### src/rtl/feedback_sched_pkg.sv
// feedback_sched_pkg: shared sizes, FSM states and channel-index type for the feedback scheduler
package feedback_sched_pkg;
  localparam int NCH = 4;
  localparam int W = 8;
  typedef enum logic [1:0] {IDLE, RUN, FLUSH} state_t;
  typedef logic [1:0] chan_t;
endpackage

### src/rtl/rr_arbiter4.sv
// rr_arbiter4: four-way round-robin grant, searching upward from ptr with wraparound
module rr_arbiter4 (
  input  logic [3:0] req,
  input  logic [1:0] ptr,
  output logic [3:0] gnt
);
  // walk offsets from farthest to nearest so the nearest request to ptr wins
  always_comb begin
    gnt = '0;
    for (int i = 3; i >= 0; i--)
      if (req[ptr + 2'(i)]) gnt = 4'b0001 << (ptr + 2'(i));
  end
endmodule

### src/rtl/feedback_scheduler.sv
// feedback_scheduler: per-channel accumulators sharing one adder under round-robin, with sequential flush readout
module feedback_scheduler
  import feedback_sched_pkg::*;
#(
  parameter int NCH = feedback_sched_pkg::NCH,
  parameter int W = feedback_sched_pkg::W
) (
  input  logic                system1000,
  input  logic                system1000_rstn,
  input  logic                enable_i,
  input  logic                flush_i,
  input  logic [NCH-1:0]      req_valid,
  input  logic [NCH*W-1:0]    req_data,
  output logic [NCH-1:0]      req_ready,
  output logic                out_valid,
  output chan_t               out_chan,
  output logic signed [W-1:0] out_data,
  output logic                out_flush,
  output logic                busy_o
);
  state_t state;
  chan_t ptr, fcnt, k;
  logic [3:0] gnt;
  logic signed [W-1:0] acc [NCH];
  logic signed [W-1:0] din, sum;
  rr_arbiter4 u_arb (
    .req(req_valid),
    .ptr(ptr),
    .gnt(gnt)
  );
  // grant only while running; the granted channel feeds the single shared adder
  always_comb begin
    req_ready = (state == RUN) ? gnt : '0;
    k = {req_ready[3] | req_ready[2], req_ready[3] | req_ready[1]};
    din = req_data[k*W +: W];
    sum = acc[k] + din;
  end
  // FSM, accumulator bank and registered result port
  always_ff @(posedge system1000 or negedge system1000_rstn) begin
    if (!system1000_rstn) begin
      state <= IDLE;
      ptr <= '0;
      fcnt <= '0;
      out_valid <= 1'b0;
      out_chan <= '0;
      out_data <= '0;
      out_flush <= 1'b0;
      busy_o <= 1'b0;
      for (int i = 0; i < NCH; i++) acc[i] <= '0;
    end else begin
      out_valid <= 1'b0;
      case (state)
        IDLE: if (enable_i) state <= RUN;
        RUN: begin
          if (|req_ready) begin
            acc[k] <= sum;
            ptr <= k + 2'd1;
            out_valid <= 1'b1;
            out_chan <= k;
            out_data <= sum;
            out_flush <= 1'b0;
          end
          if (flush_i) begin
            state <= FLUSH;
            fcnt <= '0;
            busy_o <= 1'b1;
          end else if (!enable_i) state <= IDLE;
        end
        FLUSH: begin
          out_valid <= 1'b1;
          out_chan <= fcnt;
          out_data <= acc[fcnt];
          out_flush <= 1'b1;
          acc[fcnt] <= '0;
          fcnt <= fcnt + 2'd1;
          if (fcnt == 2'd3) begin
            state <= enable_i ? RUN : IDLE;
            busy_o <= 1'b0;
          end
        end
        default: state <= IDLE;
      endcase
    end
  end
endmodule
### config.mk
export PLATFORM = asap7
export DESIGN_NAME = feedback_scheduler
export DESIGN_NICKNAME = d
export VERILOG_FILES = /design/src/rtl/feedback_sched_pkg.sv /design/src/rtl/rr_arbiter4.sv /design/src/rtl/feedback_scheduler.sv
export SDC_FILE = /design/constraint.sdc
export NUM_CORES = 1
export LEC_CHECK = 0
export BUFFER_PORTS_ARGS = -buffer_cell BUFx2_ASAP7_75t_R
export CORE_MARGIN = 2
export CORE_UTILIZATION = 55
export CORNER = TC
export CTS_BUF_LIST = BUFx4_ASAP7_75t_R
export CTS_CLUSTER_DIAMETER = 5
export CTS_CLUSTER_SIZE = 12
export DETAILED_ROUTE_END_ITERATION = 12
export GPL_TIMING_DRIVEN = 0
export PLACE_DENSITY = 0.78
export SETUP_SLACK_MARGIN = 30.0
export SLEW_MARGIN = 20
export SYNTH_ARGS = -nofsm -noshare
export SYNTH_HDL_FRONTEND = slang
export SYNTH_SLANG_ARGS = --single-unit
export TNS_END_PERCENT = 20
### constraint.sdc
# times in ps, capacitances in fF
create_clock -name system1000 -period 1300 [get_ports system1000]
set_input_delay 65 -clock system1000 [delete_from_list [all_inputs] [get_ports system1000]]
set_output_delay 65 -clock system1000 [all_outputs]
set_load 2 [all_outputs]
== Word level (Yosys, flattened, before mapping) ==
Cells that the tools add are included.

* Bitwise logic cells: 6
* Order comparisons: 8
* Reductions and logical operators: 10
* Equality and inequality tests: 8
* Add/subtract/negate cells: 6
* Shift operators: 5
* Muxes and demuxes: 45

{| class="wikitable"
|+ Operators with widths
! kind !! count
|-
| 32-bit one-hot mux with 2 select lines || 1
|-
| 8-bit two-way mux || 7
|-
| 32-bit AND || 1
|-
| 8-bit binary-select mux with 2-bit select || 2
|-
| 32-bit bitwise mux || 1
|-
| 8-bit demux with 2-bit select || 2
|-
| 32-bit two-way mux || 1
|-
| 32-bit inverter || 1
|-
| 32-bit by 6-bit indexed part select with 8-bit output || 1
|-
| 4-bit two-way mux || 5
|-
| 8-bit one-hot mux with 2 select lines || 1
|-
| 1-bit by 2-bit << shifter with 4-bit output (first input constant) || 4
|-
| 2-bit by 3-bit less-than comparator with 1-bit output (second input constant) || 4
|-
| 2-bit two-way mux || 6
|-
| 1-bit two-way mux || 9
|-
| 8-bit adder || 1
|-
| 1-bit binary-select mux with 2-bit select || 4
|-
| 2-bit one-hot mux with 2 select lines || 2
|-
| 2-bit by 1-bit adder with 2-bit output (second input constant) || 3
|-
| 3-bit greater-or-equal comparator (second input constant) || 2
|-
| 3-bit by 1-bit less-than comparator with 1-bit output (second input constant) || 2
|-
| 2-bit != test (second input constant) || 3
|-
| 2-bit inverter with 3-bit output || 2
|-
| 1-bit one-hot mux with 2 select lines || 3
|-
| 13 further kinds || 20
|}

* Output and inout bits: 17
* Input port bits: 40
* Word-level logic and storage cells: 100
* Bits in registers: 51

== Logic depth before layout (Yosys ltp) ==
Gate-level depths: netlist (run 1).

* Depth after elaboration: 17
* Depth in mapped cells: 18
* Gate-level depth less buffers: 14

== Cells and area by module ==
From an unflattened synthesis (run 1), not the netlist that was laid out.

* Cell total of the unflattened synthesis: 432
* Area total of the unflattened synthesis: 58.058 um2

{| class="wikitable"
|+ Modules (own cells, without submodules)
! module !! sequential area each (um2) !! times used !! area each (um2) !! cells an instance
|-
| feedback_scheduler || 19.333 || 1 || 56.046 || 411
|-
| rr_arbiter4 || 0.000 || 1 || 2.012 || 21
|}

== Worst setup path before layout (run 1) ==
No wires, ideal clock.

* Path type: register to register
* Start: register ptr[0]
* End: register out_data[6]
* Library setup time: 28.0 ps
* Clock period less this slack: 514.8 ps
* Buffers on the path: 2
* Data arrival time: 486.7 ps
* Setup slack: 785.2 ps
* Cell stages (with the launch flop): 17
* Required time: 1,272.0 ps
* Cell sequence: DFFASRHQNx1 BUFx6f AND3x1 AO221x1 OR4x1 BUFx3 AO21x1 AO21x1 AND2x2 FAx1 INVx1 MAJx2 MAJx2 MAJx2 MAJx2 XOR2x2 AOI221x1

* Longest elaborated chain between the ends: 16
* Elaborated cells between the ends (all ways): 33
* Those cells by class: add/sub (4); eq/ne (1); shift (5); mux (18); bitwise (3); reduce/logical (2)

{| class="wikitable"
|+ RTL lines
! what !! line !! RTL
|-
| start: declaration || feedback_scheduler.sv:22 || <nowiki>chan_t ptr, fcnt, k;</nowiki>
|-
| start signal: assignment || feedback_scheduler.sv:57 || <nowiki>ptr <= k + 2'd1;</nowiki>
|-
| 2-bit adder || rr_arbiter4.sv:11 || <nowiki>if (req[ptr + 2'(i)]) gnt = 4'b0001 << (ptr + 2'(i));</nowiki>
|-
| 1-bit binary-select mux with 2-bit select || rr_arbiter4.sv:11 ||
|-
| 1-bit two-way mux (not written as such) || rr_arbiter4.sv:11 ||
|-
| 4-bit two-way mux (3 in a row) || rr_arbiter4.sv:11 ||
|-
| 4-bit two-way mux * || rr_arbiter4.sv:11 ||
|-
| 4-bit two-way mux * || feedback_scheduler.sv:33 || <nowiki>req_ready = (state == RUN) ? gnt : '0;</nowiki>
|-
| parallel branches: the longest is 8 deep, another holds 8-bit adder || n/a ||
|-
| end signal: assignment || feedback_scheduler.sv:60 || <nowiki>out_data <= sum;</nowiki>
|-
| end signal: assignment || feedback_scheduler.sv:72 || <nowiki>out_data <= acc[fcnt];</nowiki>
|-
| end: declaration || feedback_scheduler.sv:17 || <nowiki>output logic signed [W-1:0] out_data,</nowiki>
|}

Mark *: on every way between the ends. The select of a mux whose other input is x is not followed.
A chain may end at the register's enable or synchronous reset.

== Final worst setup path (run 1) ==
* Start: register ptr[0]
* End: register acc[22] in the netlist's numbering

* Longest elaborated chain between the ends: 17
* Elaborated cells between the ends (all ways): 39
* Those cells by class: add/sub (4); order compare (2); eq/ne (1); shift (5); mux (21); bitwise (3); reduce/logical (3)

{| class="wikitable"
|+ RTL lines
! what !! line !! RTL
|-
| 2-bit adder || rr_arbiter4.sv:11 ||
|-
| 1-bit binary-select mux with 2-bit select || rr_arbiter4.sv:11 ||
|-
| 1-bit two-way mux (not written as such) || rr_arbiter4.sv:11 ||
|-
| 4-bit two-way mux (3 in a row) || rr_arbiter4.sv:11 ||
|-
| 4-bit two-way mux * || rr_arbiter4.sv:11 ||
|-
| 4-bit two-way mux * || feedback_scheduler.sv:33 ||
|-
| parallel branches: the longest is 9 deep, another holds 8-bit adder || n/a ||
|-
| end signal: indexed assignment || feedback_scheduler.sv:56 || <nowiki>acc[k] <= sum;</nowiki>
|-
| end: declaration || feedback_scheduler.sv:24 || <nowiki>logic signed [W-1:0] acc [NCH];</nowiki>
|}

Marks and branches as above.

==> impl_metrics.toml, run 1 <==
[status]
outcome = "complete, no violations"

[detailed_routing]
first_iter_violations = 162
routed-via-count = 4176
highest_layer = "M5"
wl_m4_um = 192
drc = 0
viasPerCell = 7.22
dr.pass1.iters = 4
routedLengthm2_um = 438
antenna_left = 0
wl_per_cell_um = 2.13
routed_wl_um = 1230
route.m3.wl_um = 569

[power]
p_comb_frac = 0.682
switching_share = 0.469
intPower_uw = 189
switching_power_uw = 167
p_leak_nw = 43.9
clkPwrFrac = 0.067
peakVddDrop_mv = 1.65
p_per_area_nw_per_um2 = 5580
p_total_uw = 356
seqPwrFrac = 0.252

[setup_path]
cp-startpoint = "ptr[0]"
rr_startpoint = "ptr[0]"
crit_type = "reg -> reg"
worst_ep_required_time_ps = 1340
timing.rr.end = "acc[22]"
worstRegToRegCells = 16
r2r_setup_slack_ps = 755
startpoint_type = "register"
crit_path_end = "acc[22]"
worstPathArrival_ps = 585
cp-end-kind = "register"
crit_fanout = 10

[logic_synthesis]
synth-seq-cells = 51
synthCells = 394
syn-cell-area_um2 = 54.9
ys_top_cells_by_area = "DFFASRHQNx1 35%, OAI22x1 9.0%, AO21x1 6.4%, OA211x2 5.3%, AND2x2 3.3%"
ys_seq_area_frac = 0.352
syn_area_per_cell_um2 = 0.139
yosysUniqueCellTypes = 41
post-synth-top-area-cell = "DFFASRHQNx1"
yosysWarnings = 1
netlist.area_leader.share = 0.352

[final_layout]
fin_cells = 578
drive_above_1_share = 0.389
most-common-layout-cells = "73 x BUFx2, 51 x DFFASRHQNx1, 51 x TIEHIx1, 42 x INVx1, 40 x AO21x1"
fin_nets = 546
num_antenna_cells = 0
final_common_cell = "BUFx2"
synthToLayoutAreaGrowth_pct = 16.4

[sta]
fin_skew_ps = 4.95
rsz0062_at_grt = "no"
slew_headroom = 0.315
finalHoldViolCount = 0
finalSetupTns_ps = 0
whs_ps = 22.3
fmax_ghz = 1.83
setup_viol = 0
tightest_slew_ps = 219
period_share = 0.419
report.final.slew_viol_count = 0
fin_crit_ps = 545

[clock_network]
numClockSinks = 51
cts_max_path_buffers = 2
insertion_delay_ps = 60
htreeDepth = 2
cts_tree = "built"
postCtsHoldBufs = 0
cts_setup_buffers = 0
post_cts_resized = 0
clkTransAtPathRegs_ps = 27
cts_buffers = 5
root_buffer = "BUFx4"

[grt]
grt_max_degree = 52
track_usage = 0.0759
overflow = 0
grt_pass1_vias = 3732
grt_pass1_wl_um = 1960

[placement]
port_buffers = 54
hpwlAfterDp_um = 967
dp_cells = 570
gp_congestion = 0.598

[run]
cap_viol_max_count = 0

[floorplanning]
dieArea_um2 = 196
coreArea_um2 = 96.1
ioPinCount = 57
die_h_um = 14.0
fp-row-count = 36
start_util = 0.571
die_w_um = 14.0

[hold_path]
hold_class = "in -> reg"
[cell usage after synthesis]
master,instances
DFFASRHQNx1,51
INVx1,42
AO21x1,40
OAI22x1,34
OA211x2,25
AND2x2,21
BUFx2,19
NAND2x1,19
OR2x2,17
OA21x2,14
OAI21x1,13
OR3x1,9
XNOR2x2,8
AND3x1,7
AOI21x1,7
MAJx2,6
NOR2x1,6
AOI221x1,5
OA22x2,5
AO221x1,4
AO22x1,4
AOI22x1,4
BUFx6f,4
AO32x1,3
BUFx3,3
INVx2,3
OR4x1,3
AND4x1,2
OA221x2,2
XNOR2x1,2
XOR2x2,2
AO211x2,1
AO222x2,1
AOI211x1,1
BUFx12f,1
BUFx4f,1
FAx1,1
NAND2x2,1
NOR3x1,1
OA31x2,1
TIEHIx1,1
[cell type report]
class | count | area [um^2]
fill | 538 | 32.2
tie | 51 | 2.23
timing repair buffer | 54 | 3.94
sequential | 51 | 19.3
inverter | 45 | 2.01
clock inverter | 2 | 0.146
tap | 72 | 2.10
buffer | 28 | 2.61
clock buffer | 6 | 0.612
multi-input combinational | 269 | 30.9
[how the worst min path moves through the flow]
stage | start | to | slack, ps | depth (start not counted)
after floorplan | system1000_rstn | acc[0] | 44 | 0
after global placement | out_chan[0] | out_chan[0] | 57 | 1
after detailed placement | out_chan[0] | out_chan[0] | 57 | 1
after CTS | enable_i | state[0] | 21 | 2
after global routing | enable_i | state[0] | 19 | 2
final | enable_i | state[0] | 22 | 2
[per-layer routing]
metal	up-vias	GRT usage
M2	2238	0.182
M1	1576	-
M4	24	0.0277
M5	0	0.0199
M7	-	0
M3	338	0.142
M6	0	0
[registers in the layout, indices dropped and copies added (netlist names)]
register,flops
out_valid,1
out_flush,1
fcnt,2
busy_o,1
ptr,2
out_chan,2
acc,32
state,2
out_data,8
[kinds of logic after synthesis]
kind of cell,synth area share
buffers and inverters,0.0842
AND/OR/NAND/NOR,0.141
XOR/XNOR,0.0356
adder cells (fa/ha/maj),0.0181
other,0.000797
AO/OA/AOI/OAI,0.368
flip-flops,0.352
[critical path, cell delays in order, from the launching register on]
cell         delay, ps
DFFASRHQNx1         65
BUFx6f              27
AND3x1              26
AO221x1             33
OR4x1               46
BUFx3               33
AO21x1              26
AO21x1              26
AND2x2              25
FAx1                29
INVx1               14
MAJx2               28
MAJx2               30
MAJx2               28
MAJx2               28
XOR2x2              39
OAI22x1             17
[per-stage QoR]
stage / instance area [um^2] / util / setup slack (ps)
6_report: 63.8 / 0.665 / 755
5_1_grt: 63.8 / 0.665 / 740
4_1_cts: 63.8 / 0.665 / 756
3_5_place_dp: 63.1 / 0.657 / 743
3_3_place_gp: 63.1 / 0.657 / 746
2_1_floorplan: 57.1 / - / 785
[power by group through the flow]
stage / Combinational, mW / Clock [mW] / Sequential (mW)
floorplan: 0.209 / 0 / 0.0877
global placement: 0.240 / 0 / 0.0905
detailed placement: 0.242 / 0 / 0.0908
CTS: 0.243 / 0.0238 / 0.0895
global route: 0.254 / 0.0250 / 0.0910
finish: 0.243 / 0.0238 / 0.0896
(Power assumes the default switching activity.)
==> run 2, diff against run 1 <==
--- a/config.mk
+++ b/config.mk
@@ -5,6 +5,7 @@
 export SDC_FILE = /design/constraint.sdc
 export NUM_CORES = 1
 export LEC_CHECK = 0
+export ABC_AREA = 1
 export BUFFER_PORTS_ARGS = -buffer_cell BUFx2_ASAP7_75t_R
 export CORE_MARGIN = 2
 export CORE_UTILIZATION = 55
@@ -14,7 +15,7 @@
 export CTS_CLUSTER_SIZE = 12
 export DETAILED_ROUTE_END_ITERATION = 12
 export GPL_TIMING_DRIVEN = 0
-export PLACE_DENSITY = 0.78
+export PLACE_DENSITY = 0.77
 export SETUP_SLACK_MARGIN = 30.0
 export SLEW_MARGIN = 20
 export SYNTH_ARGS = -nofsm -noshare
==> constraint.sdc (replaced) <==
# times in ps, capacitances in fF
create_clock -name system1000 -period 555 [get_ports system1000]
set_input_delay 27.75 -clock system1000 [delete_from_list [all_inputs] [get_ports system1000]]
set_output_delay 27.75 -clock system1000 [all_outputs]
set_load 2 [all_outputs]
==> run 2 against run 1 <==
Against the previous run:
- the run now ends with setup timing unresolved
- die area rose by 16%
- utilization up 4.4 points
- clock skew decreased by 0.35 ps
- synthesized cell count rose by 37%
- cell count grew 37%
==> impl_metrics.toml, run 2 <==
[grt]
track_usage = 0.0861
grt_pass1_vias = 4942
grt_pass1_wl_um = 2570
overflow = 0
grt_max_degree = 52

[final_layout]
final_area_um2 = 84.3
largest_reg_flops = 32
most-common-layout-cells = "86 x INVx1, 72 x BUFx2, 60 x NAND2x1, 54 x AOI21x1"
fin_nets = 749
top_register = "acc"
synthToLayoutAreaGrowth_pct = 24.8
num_antenna_cells = 0
utilization = 0.709
top_regs = "acc (32), out_data (8)"
drive_above_1_share = 0.339
final_common_cell = "INVx1"

[logic_synthesis]
post-synth-top-area-cell = "DFFASRHQNx1"
yosysUniqueCellTypes = 36
syn-cell-area_um2 = 67.5
ys_top_cells_by_area = "DFFASRHQNx1 29%, AOI21x1 9.3%, NAND2x1 9.2%, NOR2x1 6.1%, INVx1 5.8%"
syn_area_per_cell_um2 = 0.125
synthCells = 541
synthTopCellsByCount = "89 x INVx1, 71 x NAND2x1, 54 x AOI21x1"
yosysMostFrequentCell = "INVx1"
yosysWarnings = 1
async_reset_ff_frac = 1.00
ys_seq_area_frac = 0.286
synth-seq-cells = 51
netlist.area_leader.share = 0.286
synthFlopType = "DFFASRHQNx1"

[sta]
slew_headroom = 0.707
tightest_slew_ps = 93.7
fin_crit_ps = 555
finalWorstSetupSlack_ps = -0.270
fmax_ghz = 1.80
report.final.slew_viol_count = 0
rsz0062_at_grt = "yes"
setup_viol = 1
finalHoldViolCount = 0
fin_skew_ps = 4.60
period_share = 1.00

[setup_path]
cp_common_cell = "AOI21x1"
worst_ep_required_time_ps = 597
crit_path_max_incr_delay_ps = 66
cp-end-kind = "register"
worst-path-buf-inv = 6
critPathSlowestCell = "DFFASRHQNx1"
startpoint_type = "register"
crit_fanout = 8
cpLargestDelayFamily = "buffers and inverters"
crit_type = "reg -> reg"
path_cells = "BUFx12, BUFx12f, BUFx12f, AND2x4, OAI21x1, NAND2x2, BUFx3, OAI21x1, AOI21x1, AOI21x1, BUFx6f, BUFx12f, NAND2x1, AOI21x1, NOR2x1, XOR2x2, NAND2x2, OA21x2, XOR2x2, AOI21x1, AOI21x1"
worstPathArrival_ps = 598

[clock_network]
clkTransAtPathRegs_ps = 30
numClockSinks = 51
insertion_delay_ps = 61
cts_max_path_buffers = 2
htreeDepth = 2
root_buffer = "BUFx4"
cts_tree = "built"
cts_buffers = 5

[status]
failed_checks = "setup timing"
outcome = "finished with violations"

[floorplanning]
ioPinCount = 57
die_w_um = 15.1
coreArea_um2 = 119
dieArea_um2 = 227
fp-row-count = 40
start_util = 0.568
die_h_um = 15.1

[detailed_routing]
antenna_left = 0
wl_per_cell_um = 2.04
viasPerCell = 6.76
routed_wl_um = 1610
drc = 0
routed-via-count = 5330
dr.pass1.iters = 4
first_iter_violations = 85

[placement]
hpwlAfterDp_um = 1200
gp_congestion = 0.605
port_buffers = 56
place_area_um2 = 76.2

[run]
cap_viol_max_count = 0

[hold_path]
hold_class = "in -> reg"
[run 2: cell count changes in the layout (fill, tap and decap cells not counted), moves of 15 or more]
cell / delta
AOI21x1: +47
INVx1: +44
NAND2x1: +41
NOR2x1: +38
BUFx3: +36
OAI22x1: -21
NAND2x2: +19
OA211x2: -19
AO21x1: -16
OAI21x1: +16
OR2x2: -16
AO22x1: +15
[run 2: timing repair]
action | CTS | global route
endpoints found under the hold margin | 2 | 26
gates resized for setup | 40 | 8
setup endpoints to repair | 35 | 33
pin swaps | 52 | 35
gates cloned | 1 | 0
hold buffers | 1 | 3
setup buffers | 43 | 4
[run 2: cells by family after synthesis]
logic type,count (synthesis),share of synthesized area
other cells,1,0.000648
xor+xnor,16,0.0380
fa+ha+maj,1,0.00302
buf+inv,117,0.104
flops,51,0.286
compound gates,172,0.298
simple gates,183,0.270
[run 2: worst paths after layout]
| check | from | to | slack, ps | depth (start not counted) |
|---|---|---|---|---|
| min reg2reg | out_chan[1] | out_chan[1] | 56 | 1 |
| max in group asynchronous | system1000_rstn | acc[23] | 470 | 6 |
| min | enable_i | state[0] | 1 | 4 |
| min in group asynchronous | system1000_rstn | out_data[6] | 3 | 4 |
| max reg2reg | ptr[0] | out_data[4] | -0.3 | 21 |
| max | ptr[0] | out_data[4] | -0.3 | 21 |
[run 2: worst reg2reg max path, stage delays in order (launching register included)]
cell,delay (ps)
DFFASRHQNx1,66
BUFx12,33
BUFx12f,22
BUFx12f,19
AND2x4,20
OAI21x1,17
NAND2x2,17
BUFx3,23
OAI21x1,13
AOI21x1,14
AOI21x1,35
BUFx6f,33
BUFx12f,21
NAND2x1,13
AOI21x1,13
NOR2x1,22
XOR2x2,44
NAND2x2,12
OA21x2,26
XOR2x2,44
AOI21x1,16
AOI21x1,14
[run 2: cell type report]
cell class                      count  area, um^2
Multi-Input combinational cell    372        42.2
Tap cell                           80        2.33
Timing Repair Buffer              110        10.1
Clock inverter                      3       0.248
Clock buffer                        5       0.510
Tie cell                           51        2.23
Sequential cell                    51        19.3
Buffer                             23        2.97
Inverter                           94        4.37
Fill cell                         627        34.7
[run 2: metrics by stage]
stage | hold slack (ps) | setup TNS, ps | setup WS (ps) | instances
after CTS | 0.0638 | 0 | 11.1 | 780
final | 1.26 | -0.270 | -0.270 | 789
after global placement | 56.6 | -363 | -62.8 | 727
after floorplan | 6.59 | 0 | 21.6 | 591
after global routing | 1.51 | -173 | -17.9 | 789
after detailed placement | 57.7 | -504 | -73.1 | 727
[run 2: routing by layer]
layer / share of wire / wire [um] / GRT usage
M2: 0.35 / 568 / 0.194
M3: 0.50 / 812 / 0.182
M4: 0.11 / 181 / 0.0226
M5: 0.029 / 47 / 0.0176
M6: 0 / 0 / 0
M7: 0 / 0 / 0
Power of run 2 is left out: the tool's default activity adds up to more than one toggle a clock period on the data nets, which glitch-free logic cannot reach.
==> run 3, diff against run 2 <==
--- a/config.mk
+++ b/config.mk
@@ -15,7 +15,7 @@
 export CTS_CLUSTER_SIZE = 12
 export DETAILED_ROUTE_END_ITERATION = 12
 export GPL_TIMING_DRIVEN = 0
-export PLACE_DENSITY = 0.77
+export PLACE_DENSITY = 0.79
 export SETUP_SLACK_MARGIN = 30.0
 export SLEW_MARGIN = 20
 export SYNTH_ARGS = -nofsm -noshare
==> run 3 against run 2 <==
Against the previous run:
- the run now ends clean
- register-to-register slack improved by 9 ps
- sequential cell count unchanged
- setup slack improved by 9.2 ps
- fmax rose by 1.7%
- die area did not move
- sequential share of layout area shrank 0.36 points
- cell count increased by 0.76%
- non-clock buffer count grew 6
- clock-buffer cell count up 1
- utilization rose by 1.1 points
- via count increased by 2.2%
- design area increased by 1.6%
==> impl_metrics.toml, run 3 (same netlist as run 2, synthesis figures left out) <==
[sta]
tightest_slew_ps = 225
report.final.slew_viol_count = 0
period_share = 0.984
setup_viol = 0
finalHoldViolCount = 0
rsz0062_at_grt = "yes"
fin_skew_ps = 5.34
fmax_ghz = 1.83
slew_headroom = 0.298
fin_crit_ps = 546

[floorplanning]
ioPinCount = 57
fp-row-count = 40
start_util = 0.568
dieArea_um2 = 227
die_w_um = 15.1
coreArea_um2 = 119
die_h_um = 15.1

[clock_network]
cts_tree = "built"
insertion_delay_ps = 60
htreeDepth = 2
cts_max_path_buffers = 2
root_buffer = "BUFx4"
cts_buffers = 5
numClockSinks = 51
clkTransAtPathRegs_ps = 28

[grt]
overflow = 0
track_usage = 0.0868
grt_most_used_layer = "M2"
use_m2 = 0.197
grt_pass1_vias = 4843
grt_pass1_wl_um = 2570
grt_max_degree = 52
globalRoutem3Util = 0.182
grtUsagem4 = 0.0221

[setup_path]
startpoint_type = "register"
worst_ep_required_time_ps = 598
worstPathArrival_ps = 589
crit_fanout = 6
crit_type = "reg -> reg"
cp-end-kind = "register"

[final_layout]
fillers = 576
largest_reg_flops = 32
fin_cells = 795
drive_above_1_share = 0.364
num_antenna_cells = 0
final_common_cell = "INVx1"
most-common-layout-cells = "87 x INVx1, 70 x BUFx2, 54 x NAND2x1, 54 x AOI21x1"
synthToLayoutAreaGrowth_pct = 26.8
fin_nets = 755
top_regs = "acc (32), out_data (8)"
top_register = "acc"

[detailed_routing]
wl_per_cell_um = 2.10
route.m3.wl_um = 850
routed-via-count = 5446
first_iter_violations = 111
routedLengthm2_um = 566
dr.pass1.iters = 4
routed_wl_um = 1670
drc = 0
viasPerCell = 6.85
antenna_left = 0
wl_m4_um = 218

[hold_path]
hold_class = "in -> reg"

[placement]
hpwlAfterDp_um = 1190
port_buffers = 56
dp_cells = 727
gp_congestion = 0.575

[status]
outcome = "complete, no violations"

[run]
cap_viol_max_count = 0
==> run 3: changes by cell type in the layout (fill, tap and decap cells not counted), sizes merged <==
| cell | before | now |
|---|---|---|
| INV | 97 | 96 |
| BUF | 138 | 145 |
==> run 3: layer usage <==
metal / up-vias / share of wire
M5: 4 / 0.022
M2: 2925 / 0.34
M1: 2051 / -
M3: 436 / 0.51
M7: - / 0
M4: 30 / 0.13
M6: 0 / 0.00060
==> run 3: what timing repair did <==
action	4_1_cts	5_1_grt
gates resized for setup	49	18
endpoints found under the hold margin	2	0
pin swaps	44	48
hold buffers	1	0
setup endpoints to repair	35	34
cloned	2	0
setup buffers	44	13
==> run 3: worst paths after layout <==
| check | from | end | slack, ps | cells after the start |
|---|---|---|---|---|
| setup reg to reg | ptr[0] | acc[25] | 9 | 20 |
| max in group asynchronous | system1000_rstn | acc[9] | 502 | 1 |
| hold / removal | enable_i | state[0] | 1 | 4 |
| setup / recovery | ptr[0] | acc[25] | 9 | 20 |
| min in group asynchronous | system1000_rstn | out_data[6] | 10 | 1 |
| hold reg to reg | acc[7] | acc[7] | 56 | 1 |
==> run 3: per-stage QoR <==
step	hold slack, ps	instance area (um^2)	util	TNS [ps]	setup WS, ps
floorplan	6.59	69.8	-	0	21.6
global placement	56.6	76.2	0.640	-375	-54.0
detailed placement	57.1	76.2	0.640	-495	-59.1
CTS	0.790	83.5	0.702	0	13.2
global route	0.959	85.7	0.720	-22.1	-7.92
finish	1.15	85.7	0.720	0	8.92
==> run 3: cell type report <==
| type | instances | area (um^2) | area share |
|---|---|---|---|
| multi-input combinational | 372 | 43.2 | 0.504 |
| inverter | 94 | 4.40 | 0.0514 |
| clock inverter | 2 | 0.146 | 0.00170 |
| tie | 51 | 2.23 | 0.0260 |
| tap | 80 | 2.33 | 0.0272 |
| buffer | 23 | 3.00 | 0.0351 |
| sequential | 51 | 19.3 | 0.226 |
| clock buffer | 6 | 0.612 | 0.00715 |
| timing repair buffer | 116 | 10.4 | 0.122 |
==> run 3: critical path, stage by stage (launching register included) <==
cell and delay [ps]:
DFFASRHQNx1 65, BUFx12 32, BUFx12f 20, BUFx12f 19
AND2x4 19, OAI21x1 17, NAND2x2 17, NOR2x2 15
INVx2 9, AOI21x1 13, AOI21x1 27, BUFx6f 34
NAND2x2 13, AOI21x1 15, NOR2x2 17, NOR2x2 15
FAx1 87, INVx1 24, AND3x1 27, OA21x2 21
AO21x1 15
Power of run 3 is left out for the same reason.
